**config.mk**
```make
export PLATFORM = asap7
export DESIGN_NAME = text_banner_overlay_flat
export DESIGN_NICKNAME = d
export VERILOG_FILES = /design/src/rtl/banner_pkg.sv /design/src/rtl/text_banner_overlay_if.sv /design/src/rtl/glyph_rom_5x7.sv /design/src/rtl/text_banner_overlay.sv /design/src/flat_wrapper.sv
export SDC_FILE = /design/constraint.sdc
export NUM_CORES = 1
export LEC_CHECK = 0
export BUFFER_PORTS_ARGS = -buffer_cell BUFx2_ASAP7_75t_R
export CELL_PAD_IN_SITES_DETAIL_PLACEMENT = 2
export CELL_PAD_IN_SITES_GLOBAL_PLACEMENT = 2
export CORE_MARGIN = 0.75
export CORE_UTILIZATION = 39
export CORNER = WC
export CTS_CLUSTER_SIZE = 40
export DETAILED_ROUTE_END_ITERATION = 8
export PLACE_DENSITY = 0.92
export SETUP_SLACK_MARGIN = 30.0
export SLEW_MARGIN = 20
export SYNTH_ARGS = -nofsm -noshare
export SYNTH_HDL_FRONTEND = slang
export SYNTH_HIERARCHICAL = 1
export SYNTH_MINIMUM_KEEP_SIZE = 0
export SYNTH_SLANG_ARGS = --single-unit
export TNS_END_PERCENT = 100
```
**constraint.sdc**
```tcl
# times in ps, capacitances in fF
create_clock -name clk -period 2880 [get_ports clk]
set_input_delay 576 -clock clk [delete_from_list [all_inputs] [get_ports clk]]
set_output_delay 576 -clock clk [all_outputs]
set_load 1 [all_outputs]
```
**src/rtl/banner_pkg.sv**
```systemverilog
// Shared types for the text banner overlay: screen geometry, character codes,
// the 5x7 font, the message table and the animation state encoding.
// Purely declarative; no latency, no backpressure.
package banner_pkg;

   localparam int OLED_W      = 96;
   localparam int OLED_H      = 64;
   localparam int OLED_PIXELS = OLED_W * OLED_H;
   localparam int MSG_SLOTS   = 8;

   typedef enum logic [3:0] {
      CH_BLANK, CH_K, CH_O, CH_P, CH_W, CH_I, CH_N, CH_S,
      CH_F, CH_G, CH_H, CH_T, CH_1, CH_2
   } char_e;

   typedef enum logic [1:0] {ST_IDLE, ST_SLIDE, ST_HOLD, ST_SHOW} state_e;

   // Result of mapping a banner-relative coordinate onto a character cell.
   // ok = inside the banner, on a glyph column (not the gap) and non-blank.
   typedef struct packed {
      logic       ok;
      char_e      chr;
      logic [2:0] row;
      logic [2:0] gcol;
   } cell_t;

   // 7 rows of 5 bits, row 0 in the top bits; bit 4 of a row is column 0.
   function automatic logic [34:0] font_glyph(input char_e c);
      case (c)
         CH_K:    return {5'b10001, 5'b10010, 5'b10100, 5'b11000, 5'b10100, 5'b10010, 5'b10001};
         CH_O:    return {5'b01110, 5'b10001, 5'b10001, 5'b10001, 5'b10001, 5'b10001, 5'b01110};
         CH_P:    return {5'b11110, 5'b10001, 5'b10001, 5'b11110, 5'b10000, 5'b10000, 5'b10000};
         CH_W:    return {5'b10001, 5'b10001, 5'b10001, 5'b10101, 5'b10101, 5'b10101, 5'b01010};
         CH_I:    return {5'b01110, 5'b00100, 5'b00100, 5'b00100, 5'b00100, 5'b00100, 5'b01110};
         CH_N:    return {5'b10001, 5'b10001, 5'b11001, 5'b10101, 5'b10011, 5'b10001, 5'b10001};
         CH_S:    return {5'b01111, 5'b10000, 5'b10000, 5'b01110, 5'b00001, 5'b00001, 5'b11110};
         CH_F:    return {5'b11111, 5'b10000, 5'b10000, 5'b11110, 5'b10000, 5'b10000, 5'b10000};
         CH_G:    return {5'b01110, 5'b10001, 5'b10000, 5'b10111, 5'b10001, 5'b10001, 5'b01111};
         CH_H:    return {5'b10001, 5'b10001, 5'b10001, 5'b11111, 5'b10001, 5'b10001, 5'b10001};
         CH_T:    return {5'b11111, 5'b00100, 5'b00100, 5'b00100, 5'b00100, 5'b00100, 5'b00100};
         CH_1:    return {5'b00100, 5'b01100, 5'b00100, 5'b00100, 5'b00100, 5'b00100, 5'b01110};
         CH_2:    return {5'b01110, 5'b10001, 5'b00001, 5'b00010, 5'b00100, 5'b01000, 5'b11111};
         default: return 35'd0;
      endcase
   endfunction

   // Message table: 0 "KO", 1 "P1 WINS", 2 "P2 WINS", 3 "FIGHT".
   function automatic char_e msg_char(input logic [1:0] sel, input logic [2:0] idx);
      char_e m [MSG_SLOTS];
      m = '{default: CH_BLANK};
      case (sel)
         2'd0: begin
            m[0] = CH_K; m[1] = CH_O;
         end
         2'd1: begin
            m[0] = CH_P; m[1] = CH_1; m[3] = CH_W; m[4] = CH_I; m[5] = CH_N; m[6] = CH_S;
         end
         2'd2: begin
            m[0] = CH_P; m[1] = CH_2; m[3] = CH_W; m[4] = CH_I; m[5] = CH_N; m[6] = CH_S;
         end
         default: begin
            m[0] = CH_F; m[1] = CH_I; m[2] = CH_G; m[3] = CH_H; m[4] = CH_T;
         end
      endcase
      return m[idx];
   endfunction

endpackage

```
**src/rtl/text_banner_overlay_if.sv**
```systemverilog
// Bundle of the banner's control, pixel-query and result signals.
// master drives ticks/requests/pixel_index; slave returns colour/hit/status.
// No flow control: every signal is sampled or updated each clock.
interface text_banner_overlay_if;
   import banner_pkg::*;

   logic        frame_tick;
   logic        start;
   logic        abort;
   logic [1:0]  text_sel;
   logic [12:0] pixel_index;
   logic [15:0] oled_colour;
   logic        pixel_hit;
   logic        busy;
   logic        done;

   modport master (
      output frame_tick, start, abort, text_sel, pixel_index,
      input  oled_colour, pixel_hit, busy, done
   );

   modport slave (
      input  frame_tick, start, abort, text_sel, pixel_index,
      output oled_colour, pixel_hit, busy, done
   );
endinterface

```
**src/rtl/glyph_rom_5x7.sv**
```systemverilog
// Combinational 5x7 glyph ROM: char code + row in, 5 pixel bits out (MSB = column 0).
// Latency: 0 (pure logic). Backpressure: none.
// Ports: i_chr char code, i_row glyph row 0..6 (7 reads as blank), o_bits row pixels.
module glyph_rom_5x7
   import banner_pkg::*;
(
   input  char_e       i_chr,
   input  logic [2:0]  i_row,
   output logic [4:0]  o_bits
);
   logic [34:0] w_glyph;

   always_comb begin
      w_glyph = font_glyph(i_chr);
      o_bits  = 5'd0;
      if (i_row <= 3'd6)
         o_bits = 5'(w_glyph >> (6'd5 * (6'd6 - 6'(i_row))));
   end
endmodule

```
**src/rtl/text_banner_overlay.sv**
```systemverilog
// Animated text banner (slide-in, blink, steady) overlaid on the 96x64 OLED pixel stream.
// Latency: 1 clk from pixel_index to oled_colour/pixel_hit. Backpressure: none, one pixel per clock.
// Ports: clk, rst_n (async active-low), bus.slave: frame_tick/start/abort/text_sel/pixel_index in,
// oled_colour/pixel_hit/busy/done out. Optional drop shadow with `define TEXT_BANNER_SHADOW_EN.
module text_banner_overlay
   import banner_pkg::*;
#(
   parameter int          MAX_CHARS   = 8,
   parameter int          SCALE       = 1,
   parameter logic [15:0] FG_COLOUR   = 16'hFFFF,
   parameter logic [15:0] BG_COLOUR   = 16'h0000,
   parameter int          HOME_X      = 42,
   parameter int          HOME_Y      = 3,
   parameter int          SLIDE_STEP  = 4,
   parameter int          HOLD_FRAMES = 90,
   parameter int          BLINK_HALF  = 8
)(
   input  logic                  clk,
   input  logic                  rst_n,
   text_banner_overlay_if.slave  bus
);
   localparam logic [7:0]  START_X    = 8'(OLED_W);
   localparam logic [7:0]  HOME_X_B   = 8'(HOME_X);
   localparam logic [7:0]  STEP_B     = 8'(SLIDE_STEP);
   localparam logic [7:0]  LAST_CNT   = 8'(HOLD_FRAMES - 1);
   localparam logic [7:0]  BLINK_B    = 8'(BLINK_HALF);
   localparam logic [15:0] SHADOW_COL = 16'h4208;

   state_e      r_state, w_state_nx;
   logic [7:0]  r_cur_x, w_cur_x_nx;
   logic [7:0]  r_cnt,   w_cnt_nx;
   logic [1:0]  r_sel,   w_sel_nx;
   logic        r_done,  w_done_nx;
   logic [15:0] r_colour;
   logic        r_hit;

   // ---------------- animation FSM ----------------
   always_ff @(posedge clk or negedge rst_n) begin
      if (!rst_n) begin
         r_state <= ST_IDLE;
         r_cur_x <= START_X;
         r_cnt   <= 8'd0;
         r_sel   <= 2'd0;
         r_done  <= 1'b0;
      end else begin
         r_state <= w_state_nx;
         r_cur_x <= w_cur_x_nx;
         r_cnt   <= w_cnt_nx;
         r_sel   <= w_sel_nx;
         r_done  <= w_done_nx;
      end
   end

   always_comb begin
      w_state_nx = r_state;
      w_cur_x_nx = r_cur_x;
      w_cnt_nx   = r_cnt;
      w_sel_nx   = r_sel;
      w_done_nx  = 1'b0;
      if (bus.abort) begin
         // abort outranks everything, including a simultaneous start
         w_state_nx = ST_IDLE;
         w_cur_x_nx = START_X;
      end else begin
         case (r_state)
            ST_IDLE, ST_SHOW: begin
               // a start in the same cycle as a tick swallows the tick
               if (bus.start) begin
                  w_sel_nx   = bus.text_sel;
                  w_cur_x_nx = START_X;
                  w_state_nx = ST_SLIDE;
               end
            end
            ST_SLIDE: begin
               if (bus.frame_tick) begin
                  // compare before subtracting so the step can never wrap below zero
                  if ({1'b0, r_cur_x} <= ({1'b0, HOME_X_B} + {1'b0, STEP_B})) begin
                     w_cur_x_nx = HOME_X_B;
                     w_cnt_nx   = 8'd0;
                     w_state_nx = ST_HOLD;
                  end else begin
                     w_cur_x_nx = r_cur_x - STEP_B;
                  end
               end
            end
            ST_HOLD: begin
               if (bus.frame_tick) begin
                  if (r_cnt == LAST_CNT) begin
                     w_state_nx = ST_SHOW;
                     w_done_nx  = 1'b1;
                  end else begin
                     w_cnt_nx = r_cnt + 8'd1;
                  end
               end
            end
            default: w_state_nx = ST_IDLE;
         endcase
      end
   end

   // ---------------- render path ----------------
   // Map a banner-relative coordinate to its character cell; all divisors are constants.
   function automatic cell_t locate(input logic signed [7:0] rx, input logic signed [7:0] ry,
                                    input logic [1:0] sel);
      cell_t      c;
      logic [7:0] col;
      logic [7:0] ci;
      col    = $unsigned(rx) / 8'(SCALE);
      ci     = col / 8'd6;
      c.gcol = 3'(col % 8'd6);
      c.row  = 3'($unsigned(ry) / 8'(SCALE));
      c.chr  = msg_char(sel, 3'(ci));
      c.ok   = !rx[7] && !ry[7]
            && (int'(rx) < MAX_CHARS * 6 * SCALE) && (int'(ry) < 7 * SCALE)
            && (ci < 8'(MSG_SLOTS)) && (c.gcol < 3'd5) && (c.chr != CH_BLANK);
      return c;
   endfunction

   logic [12:0]        w_x13, w_y13;
   logic signed [7:0]  w_rel_x, w_rel_y;
   logic               w_on_screen, w_visible, w_hit, w_sh_hit;
   cell_t              w_cell;
   logic [4:0]         w_rom_bits;

   // x/y come from the same index, so a glyph running past x=95 is simply
   // never addressed: clipping falls out without any wrap onto the next row.
   assign w_y13       = bus.pixel_index / 13'(OLED_W);
   assign w_x13       = bus.pixel_index - (w_y13 * 13'(OLED_W));
   assign w_rel_x     = 8'(w_x13) - r_cur_x;
   assign w_rel_y     = 8'(w_y13) - 8'(HOME_Y);
   assign w_on_screen = bus.pixel_index < 13'(OLED_PIXELS);
   assign w_visible   = (r_state != ST_IDLE)
                     && ((r_state != ST_HOLD) || (((r_cnt / BLINK_B) % 8'd2) == 8'd0));
   assign w_cell      = locate(w_rel_x, w_rel_y, r_sel);

   glyph_rom_5x7 u_rom (
      .i_chr  (w_cell.chr),
      .i_row  (w_cell.row),
      .o_bits (w_rom_bits)
   );

   assign w_hit = w_on_screen && w_visible && w_cell.ok
               && (|(w_rom_bits & (5'b10000 >> w_cell.gcol)));

`ifdef TEXT_BANNER_SHADOW_EN
   // Shadow: the pixel one up and one left would be text.
   cell_t      w_sh_cell;
   logic [4:0] w_sh_bits;

   assign w_sh_cell = locate(w_rel_x - 8'sd1, w_rel_y - 8'sd1, r_sel);

   glyph_rom_5x7 u_rom_shadow (
      .i_chr  (w_sh_cell.chr),
      .i_row  (w_sh_cell.row),
      .o_bits (w_sh_bits)
   );

   assign w_sh_hit = w_on_screen && w_visible && (w_x13 != 13'd0) && (w_y13 != 13'd0)
                  && w_sh_cell.ok && (|(w_sh_bits & (5'b10000 >> w_sh_cell.gcol)));
`else
   assign w_sh_hit = 1'b0;
`endif

   always_ff @(posedge clk or negedge rst_n) begin
      if (!rst_n) begin
         r_colour <= BG_COLOUR;
         r_hit    <= 1'b0;
      end else if (w_hit) begin
         r_colour <= FG_COLOUR;
         r_hit    <= 1'b1;
      end else if (w_sh_hit) begin
         r_colour <= SHADOW_COL;
         r_hit    <= 1'b1;
      end else begin
         r_colour <= BG_COLOUR;
         r_hit    <= 1'b0;
      end
   end

   assign bus.oled_colour = r_colour;
   assign bus.pixel_hit   = r_hit;
   assign bus.busy        = (r_state == ST_SLIDE) || (r_state == ST_HOLD);
   assign bus.done        = r_done;
endmodule

```
**src/flat_wrapper.sv**
```systemverilog
// flat-port wrapper written by rule: the top's interface ports become plain ports
module text_banner_overlay_flat import banner_pkg::*;
#(
   parameter int          MAX_CHARS   = 8,
   parameter int          SCALE       = 1,
   parameter logic [15:0] FG_COLOUR   = 16'hFFFF,
   parameter logic [15:0] BG_COLOUR   = 16'h0000,
   parameter int          HOME_X      = 42,
   parameter int          HOME_Y      = 3,
   parameter int          SLIDE_STEP  = 4,
   parameter int          HOLD_FRAMES = 90,
   parameter int          BLINK_HALF  = 8
)
  (clk, rst_n, bus_frame_tick, bus_start, bus_abort, bus_text_sel, bus_pixel_index, bus_oled_colour, bus_pixel_hit, bus_busy, bus_done);
  text_banner_overlay_if bus_i ();
  input  logic clk;
  input  logic rst_n;
  input wire logic [$bits(bus_i.frame_tick)-1:0] bus_frame_tick;
  input wire logic [$bits(bus_i.start)-1:0] bus_start;
  input wire logic [$bits(bus_i.abort)-1:0] bus_abort;
  input wire logic [$bits(bus_i.text_sel)-1:0] bus_text_sel;
  input wire logic [$bits(bus_i.pixel_index)-1:0] bus_pixel_index;
  output wire logic [$bits(bus_i.oled_colour)-1:0] bus_oled_colour;
  output wire logic [$bits(bus_i.pixel_hit)-1:0] bus_pixel_hit;
  output wire logic [$bits(bus_i.busy)-1:0] bus_busy;
  output wire logic [$bits(bus_i.done)-1:0] bus_done;
  assign bus_i.frame_tick = bus_frame_tick;
  assign bus_i.start = bus_start;
  assign bus_i.abort = bus_abort;
  assign bus_i.text_sel = bus_text_sel;
  assign bus_i.pixel_index = bus_pixel_index;
  assign bus_oled_colour = bus_i.oled_colour;
  assign bus_pixel_hit = bus_i.pixel_hit;
  assign bus_busy = bus_i.busy;
  assign bus_done = bus_i.done;
  text_banner_overlay #(.MAX_CHARS(MAX_CHARS), .SCALE(SCALE), .FG_COLOUR(FG_COLOUR), .BG_COLOUR(BG_COLOUR), .HOME_X(HOME_X), .HOME_Y(HOME_Y), .SLIDE_STEP(SLIDE_STEP), .HOLD_FRAMES(HOLD_FRAMES), .BLINK_HALF(BLINK_HALF)) u_core (.clk(clk), .rst_n(rst_n), .bus(bus_i));
endmodule
```
==> flow_summary.yaml, run 1 <==
clock_tree:
  postCtsHoldBufs: 0
  cts_sinks: 21
  cts-resized-gates: 0
  clock-root-buffer: "BUFx4"
  clk_pin_slew_ps: 39
  cts_setup_buffers: 0
  numCtsBuffers: 3
  cts_buffer_depth: 2
  clk-insertion-delay-late_ps: 77
  htreeDepth: 1
  cts_tree: "done"
finish:
  final_common_cell: "OR3x1"
  drive_gt1_share_pct: 33.0
  stdcell_count: 800
  layout_common_cells: "OR3x1, AO21x1, BUFx2, INVx1, AND3x1"
  area_delta_synth_final_pct: 1.45
  fin_nets: 726
  n_antenna_cell: 0
  final_util_pct: 40.0
  fill_cells: 1262
timing:
  hold_viol_final: 0
  max_freq_mhz: 380
  setup-tns-final_ps: 0
  finalMaxSlewViolations: 0
  slew-limit-headroom_pct: 30.0
  worst_slew_pin_slew_ps: 224
  setup_viol: 0
  fin_crit_sh_pct: 91.3
  holdWs_ps: 96.6
  min_period_ps: 2631
  rsz0062_at_grt: "false"
  fin_skew_ps: 4.52
critical_path:
  cp.required_ps: 2929
  worstSetupPathType: "in2reg"
  path_max_fanout: 31
  endpoint_kind: "register"
  cpPeakStageDelay_ps: 112
  cp.depth: 38
  slowest_stage: "AND4x1"
  ff2ff_path_depth: 31
  crit_family: "simple AND/OR/NAND/NOR gates"
  critPathMostFrequentCell: "INVx1"
  critPathArrivalTime_ps: 2680
  cp-start-kind: "primary input"
  cp_num_buf_inv: 7
route:
  drt-vias-per-instance: 8.22
  drtAntennaViolNets: 0
  drtPass1Iterations: 4
  drt_iter0_markers: 203
  wirelength_mm: 2.01
  num_vias: 6578
  drc: 0
  routedWlPerCell_um: 2.52
floorplanning:
  placementRows: 51
  start_util_pct: 39.4
  dieArea_um2: 237
  ioPinCount: 39
  die-height_um: 15.4
  core_um2: 191
  die_x_um: 15.4
outcome:
  status: "finished, final reports clean"
global_route:
  grt_pass1_vias: 6294
  grt_max_degree: 35
  grt_pass1_wl_mm: 3.17
  gr-total-overflow: 0
  grtUsageTotal_pct: 9.83
synth:
  synth_top_area_share_pct: 10.6
  synth_area_leaders: "DFFASRHQNx1, AO21x1, OR3x1, OA21x2, AND3x1"
  ys_warn_count: 34
  synth_seq_cells: 21
  synth_seq_area_share_pct: 10.6
  synth_area_leader_cell: "DFFASRHQNx1"
  synth_cell_type_count: 49
  postSynthCellCount: 702
  ys_async_sr_fraction_pct: 100
  syn_area_per_cell_um2: 0.107
  synth_top_flop_cell: "DFFASRHQNx1"
  syn_area_um2: 75.3
min_path:
  min_path_type: "reg2reg"
  min_path_cells: 1
placement:
  gp_congestion: 0.550
  place_inst: 794
  io_buffers: 38
  dp_hpwl_mm: 1.48
flow_run:
  maxCapViolations: 0
[synth_stat cells, types with 2 or more instances]
| master | count |
|---|---|
| OAI21x1 | 17 |
| AOI221x1 | 2 |
| BUFx6f | 10 |
| BUFx4f | 3 |
| AOI22x1 | 4 |
| OA211x2 | 24 |
| NOR2x1 | 36 |
| AND3x1 | 45 |
| AND2x2 | 31 |
| OAI22x1 | 8 |
| MAJx2 | 5 |
| FAx1 | 7 |
| AO21x1 | 65 |
| AO32x1 | 8 |
| AOI21x1 | 12 |
| OR2x2 | 25 |
| INVx2 | 2 |
| OR4x1 | 8 |
| AND2x4 | 2 |
| AO31x2 | 2 |
| AO221x1 | 8 |
| XNOR2x2 | 12 |
| NAND2x1 | 43 |
| XOR2x2 | 11 |
| AO22x1 | 5 |
| INVx1 | 51 |
| OR5x1 | 10 |
| AND5x1 | 5 |
| BUFx2 | 52 |
| DFFASRHQNx1 | 21 |
| OR3x1 | 65 |
| BUFx3 | 13 |
| AND4x1 | 23 |
| INVx3 | 2 |
| AO211x2 | 3 |
| OA33x2 | 2 |
| NOR2x2 | 2 |
| OA31x2 | 3 |
| AOI211x1 | 5 |
| OA21x2 | 41 |
[kinds of logic (layout without fill, tap and decap cells)]
group	Yosys count	count (layout)	share of synthesized area (%)
AO/OA/AOI/OAI	212	212	32.4
other	1	22	0.0581
buffers and inverters	134	109	12.6
XOR/XNOR	23	23	4.90
flip-flops	21	21	10.6
adder cells (fa/ha/maj)	12	12	2.77
AND/OR/NAND/NOR	299	299	36.7
[through the flow]
stage | cell area (um2) | worst slack (ps)
after floorplan | 76.2 | 566
after global placement | 75.7 | 264
after detailed placement | 75.7 | 190
after CTS | 76.3 | 276
after global routing | 76.4 | 193
final | 76.4 | 249
[registers in the layout, indices dropped and copies added (netlist names)]
register                cells
u_core/r_cur_x              7
u_core/r_cnt                8
u_core/bus.done             1
u_core/bus.oled_colour      1
u_core/r_state              2
u_core/r_sel                2
[routing by layer]
layer	wire length, um	track usage [%]
M7	0	0
M6	0	0
M5	32	0.972
M4	116	0.753
M3	1120	23.4
M2	745	21.4
[path summary, 6_finish.rpt]
check	startpoint	to	slack (ps)
setup / recovery	bus_pixel_index[8]	u_core/bus.oled_colour[14]	249
hold / removal	u_core/r_state[1]	u_core/r_state[1]	97
setup reg to reg	u_core/r_cur_x[2]	u_core/bus.oled_colour[14]	993
hold reg to reg	u_core/r_state[1]	u_core/r_state[1]	97
max in group asynchronous	rst_n	u_core/r_cur_x[6]	2283
min in group asynchronous	rst_n	u_core/r_state[0]	518
[final cells by class]
cell class              count  area (um2)  area share (%)
inverters                  55        2.51            3.28
tie cells                  22       0.962            1.26
multi-input cells         546        57.8            75.7
repair buffers             50        3.65            4.77
well taps                 102        2.97            3.89
flip-flops and latches     21        7.96            10.4
clock buffers               4       0.510           0.668
Power of run 1 is not shown: default switching activity piles up to over one toggle a cycle in this logic, so the estimate is an artifact.
==> inputs of run 2 (changes only) <==
--- a/config.mk
+++ b/config.mk
@@ -5,7 +5,7 @@
 export SDC_FILE = /design/constraint.sdc
 export NUM_CORES = 1
 export LEC_CHECK = 0
-export BUFFER_PORTS_ARGS = -buffer_cell BUFx2_ASAP7_75t_R
+export BUFFER_PORTS_ARGS = -buffer_cell BUFx4_ASAP7_75t_R
 export CELL_PAD_IN_SITES_DETAIL_PLACEMENT = 2
 export CELL_PAD_IN_SITES_GLOBAL_PLACEMENT = 2
 export CORE_MARGIN = 0.75
==> flow_summary.yaml, run 2 (synthesis results as in run 1) <==
finish:
  area_delta_synth_final_pct: 2.85
  final_common_cell: "OR3x1"
  reg_top3: "u_core/r_cnt (8), u_core/r_cur_x (7)"
  largest_reg_flops: 8
  fin_nets: 727
  n_antenna_cell: 0
  layout_common_cells: "OR3x1, AO21x1, INVx1"
  final_area_um2: 77.4
  regMostFlops: "u_core/r_cnt"
  drive_gt1_share_pct: 33.0
  final_util_pct: 40.5
timing:
  fin_skew_ps: 4.38
  hold_viol_final: 0
  finalMaxSlewViolations: 0
  min_period_ps: 2643
  worst_slew_pin_slew_ps: 222
  setup_viol: 0
  rsz0062_at_grt: "false"
  max_freq_mhz: 378
  setup-tns-final_ps: 0
  slew-limit-headroom_pct: 30.5
  fin_crit_sh_pct: 91.8
  layout_setup_ws_ps: 237
placement:
  place_ws_ps: 179
  placed_area_um2: 76.9
  io_buffers: 38
  dp_hpwl_mm: 1.54
  gp_congestion: 0.552
route:
  drt_iter0_markers: 166
  wirelength_mm: 2.07
  num_vias: 6639
  drc: 0
  routedWlPerCell_um: 2.59
  drt-vias-per-instance: 8.29
  drtPass1Iterations: 4
  drtAntennaViolNets: 0
global_route:
  grt_pass1_vias: 6291
  gr-total-overflow: 0
  grt_pass1_wl_mm: 3.25
  grtUsageTotal_pct: 10.1
  grt_max_degree: 35
floorplanning:
  start_util_pct: 39.4
  placementRows: 51
  die-height_um: 15.4
  core_um2: 191
  dieArea_um2: 237
  die_x_um: 15.4
  ioPinCount: 39
clock_tree:
  clk-insertion-delay-late_ps: 76
  cts_sinks: 21
  cts-resized-gates: 0
  clock-root-buffer: "BUFx4"
  clk_pin_slew_ps: 35
  cts_setup_buffers: 0
  numCtsBuffers: 3
  postCtsHoldBufs: 0
  htreeDepth: 1
  cts_buffer_depth: 2
  cts_tree: "done"
critical_path:
  critPathArrivalTime_ps: 2694
  cp-start-kind: "primary input"
  worst-r2r-setup-slack_ps: 960
  cp.required_ps: 2931
  ff2ff_path_depth: 31
  rr_startpoint: "u_core/r_cur_x[1]"
  cpPeakStageDelay_ps: 114
  path_max_fanout: 31
  rr_endpoint: "u_core/bus.oled_colour[14]"
  slowest_stage: "INVx1"
  worstSetupPathType: "in2reg"
  endpoint_kind: "register"
  critPathMostFrequentCell: "INVx1"
min_path:
  hp-start: "u_core/r_state[1]"
  min_path_type: "reg2reg"
  min_delay_worst_endpoint: "u_core/r_state[1]"
  min_path_cells: 1
flow_run:
  maxCapViolations: 0
outcome:
  status: "finished, final reports clean"
-- run 2: cell count changes in the layout (fill, tap and decap cells not counted), sizes merged --
cell / delta
BUF: +1
-- run 2: worst max-delay path, delay by kind of cell --
| kind | cells | cell delay [ps] |
|---|---|---|
| compound gates | 12 | 604 |
| fa+ha+maj | 3 | 152 |
| simple gates | 14 | 804 |
| buf+inv | 7 | 428 |
| xor+xnor | 2 | 114 |
-- run 2: cell type report --
type	instances	area [um2]
tap	102	2.97
inverter	55	2.51
tie	22	0.962
sequential	21	7.96
clock buffer	4	0.379
timing repair buffer	51	4.83
multi-input combinational	546	57.8
fill	1250	114
-- run 2: how the worst max path moves through the flow --
stage                         from  slack [ps]                    endpoint
6_report        bus_pixel_index[8]         237  u_core/bus.oled_colour[14]
5_1_grt         bus_pixel_index[8]         178  u_core/bus.oled_colour[14]
4_1_cts         bus_pixel_index[8]         261  u_core/bus.oled_colour[14]
3_5_place_dp    bus_pixel_index[8]         179  u_core/bus.oled_colour[14]
3_3_place_gp    bus_pixel_index[8]         265  u_core/bus.oled_colour[14]
2_1_floorplan  bus_pixel_index[12]         566  u_core/bus.oled_colour[14]
-- run 2: per-stage QoR --
stage | instances | hold WS (ps)
after floorplan | 723 | 91.2
after global placement | 794 | 94.5
after detailed placement | 794 | 98.6
after CTS | 798 | 98.6
after global routing | 801 | 101
final | 801 | 97.7
-- run 2: layer usage --
layer	global-route usage [%]	wire length [um]	up-vias
M1	-	-	2468
M2	22.7	765	3812
M3	23.6	1150	318
M7	0	0	-
M6	0	0	0
M5	1.02	29	0
M4	0.835	126	41
Power of run 2 is left out for the same reason.
==> inputs of run 3 (changes only) <==
--- a/config.mk
+++ b/config.mk
@@ -14,6 +14,8 @@
 export CTS_CLUSTER_SIZE = 40
 export DETAILED_ROUTE_END_ITERATION = 8
 export PLACE_DENSITY = 0.92
+export RECOVER_POWER = 25
+export REMOVE_ABC_BUFFERS = 1
 export SETUP_SLACK_MARGIN = 30.0
 export SLEW_MARGIN = 20
 export SYNTH_ARGS = -nofsm -noshare
==> flow_summary.yaml, run 3 (synthesis results as in run 1) <==
route:
  drt_iter0_markers: 184
  route.top_layer_used: "M5"
  wirelength_mm: 2.01
  drc: 0
  num_vias: 6587
  drtPass1Iterations: 4
  m3WireLength_mm: 1.06
  drtAntennaViolNets: 0
  drt-vias-per-instance: 8.23
  wl_m4_um: 135
  wl_m2_um: 790
  routedWlPerCell_um: 2.51
clock_tree:
  cts_buffer_depth: 2
  postCtsHoldBufs: 0
  htreeDepth: 1
  clk_pin_slew_ps: 40
  cts_setup_buffers: 0
  cts_tree: "done"
  clock-root-buffer: "BUFx4"
  cts-resized-gates: 0
  cts_sinks: 21
  numCtsBuffers: 3
  clk-insertion-delay-late_ps: 79
timing:
  max_freq_mhz: 387
  min_period_ps: 2581
  worst_slew_pin_slew_ps: 224
  rsz0062_at_grt: "false"
  setup_viol: 0
  fin_skew_ps: 4.52
  hold_viol_final: 0
  slew-limit-headroom_pct: 29.9
  finalMaxSlewViolations: 0
  fin_crit_sh_pct: 89.6
  setup-tns-final_ps: 0
global_route:
  gr-total-overflow: 0
  grt_pass1_vias: 6309
  grt_pass1_wl_mm: 3.22
  grtUsageTotal_pct: 9.93
  grt_max_degree: 35
critical_path:
  path_max_fanout: 31
  critPathMostFrequentCell: "INVx1"
  cpPeakStageDelay_ps: 136
  endpoint_kind: "register"
  cp-start-kind: "primary input"
  ff2ff_path_depth: 30
  critPathArrivalTime_ps: 2634
  worstSetupPathType: "in2reg"
  cp.required_ps: 2933
  slowest_stage: "INVx1"
placement:
  dp_hpwl_mm: 1.52
  io_buffers: 38
  gp_congestion: 0.595
  placed_area_um2: 77.0
finish:
  layout_common_cells: "OR3x1, AO21x1, INVx1"
  area_delta_synth_final_pct: 2.73
  regMostFlops: "u_core/r_cnt"
  largest_reg_flops: 8
  n_antenna_cell: 0
  drive_gt1_share_pct: 33.0
  fill_cells: 1239
  fin_nets: 726
  final_area_um2: 77.4
  reg_top3: "u_core/r_cnt (8), u_core/r_cur_x (7)"
  final_common_cell: "OR3x1"
min_path:
  min_path_cells: 1
  min_path_type: "reg2reg"
floorplanning:
  start_util_pct: 39.4
  die-height_um: 15.4
  ioPinCount: 39
  core_um2: 191
  dieArea_um2: 237
  die_x_um: 15.4
  placementRows: 51
flow_run:
  maxCapViolations: 0
outcome:
  status: "finished, final reports clean"
-- run 3: cell types whose count changed in the layout (fill, tap and decap cells not counted) --
cell and change:
BUFx2 -1, BUFx4 -1, INVx4 +1
-- run 3: stage by stage --
stage | cells | util (%) | hold slack [ps] | setup slack, ps
floorplan | 644 | - | 91.2 | 196
global placement | 794 | 40.2 | 94.6 | 297
detailed placement | 796 | 40.3 | 97.6 | 225
CTS | 800 | 40.5 | 96.9 | 313
global route | 800 | 40.5 | 100 | 237
finish | 800 | 40.5 | 95.8 | 299
-- run 3: area by class of cell --
cell class / count / area (um2) / share of cell area, %
repair buffers: 50 / 4.72 / 6.11
flip-flops and latches: 21 / 7.96 / 10.3
clock inverters: 1 / 0.0875 / 0.113
inverters: 55 / 2.51 / 3.24
well taps: 102 / 2.97 / 3.84
multi-input cells: 546 / 57.8 / 74.8
clock buffers: 3 / 0.306 / 0.396
tie cells: 22 / 0.962 / 1.24
-- run 3: worst max-delay path, delay by kind of cell --
| family | cells | cell delay [ps] |
|---|---|---|
| AOI/OAI and AO/OA | 12 | 601 |
| buffers and inverters | 6 | 356 |
| adders and majority gates | 3 | 148 |
| xor gates and xnor gates | 2 | 115 |
| and+or+nand+nor | 14 | 820 |
-- run 3: metal layers --
layer | global-route usage [%] | vias up
M7 | 0 | -
M6 | 0 | 0
M5 | 0.750 | 0
M4 | 0.900 | 38
M3 | 22.0 | 320
M2 | 23.8 | 3763
M1 | - | 2466
-- run 3: path summary, 6_finish.rpt --
path | slack, ps | from | endpoint
worst max-delay path | 299 | bus_pixel_index[8] | u_core/bus.oled_colour[14]
worst min-delay path | 96 | u_core/r_state[1] | u_core/r_state[1]
worst max register to register | 1020 | u_core/r_cur_x[2] | u_core/bus.oled_colour[14]
worst min register to register | 96 | u_core/r_state[1] | u_core/r_state[1]
max in group asynchronous | 2285 | rst_n | u_core/r_cur_x[5]
min in group asynchronous | 515 | rst_n | u_core/r_cnt[7]
Power of run 3 is left out for the same reason.
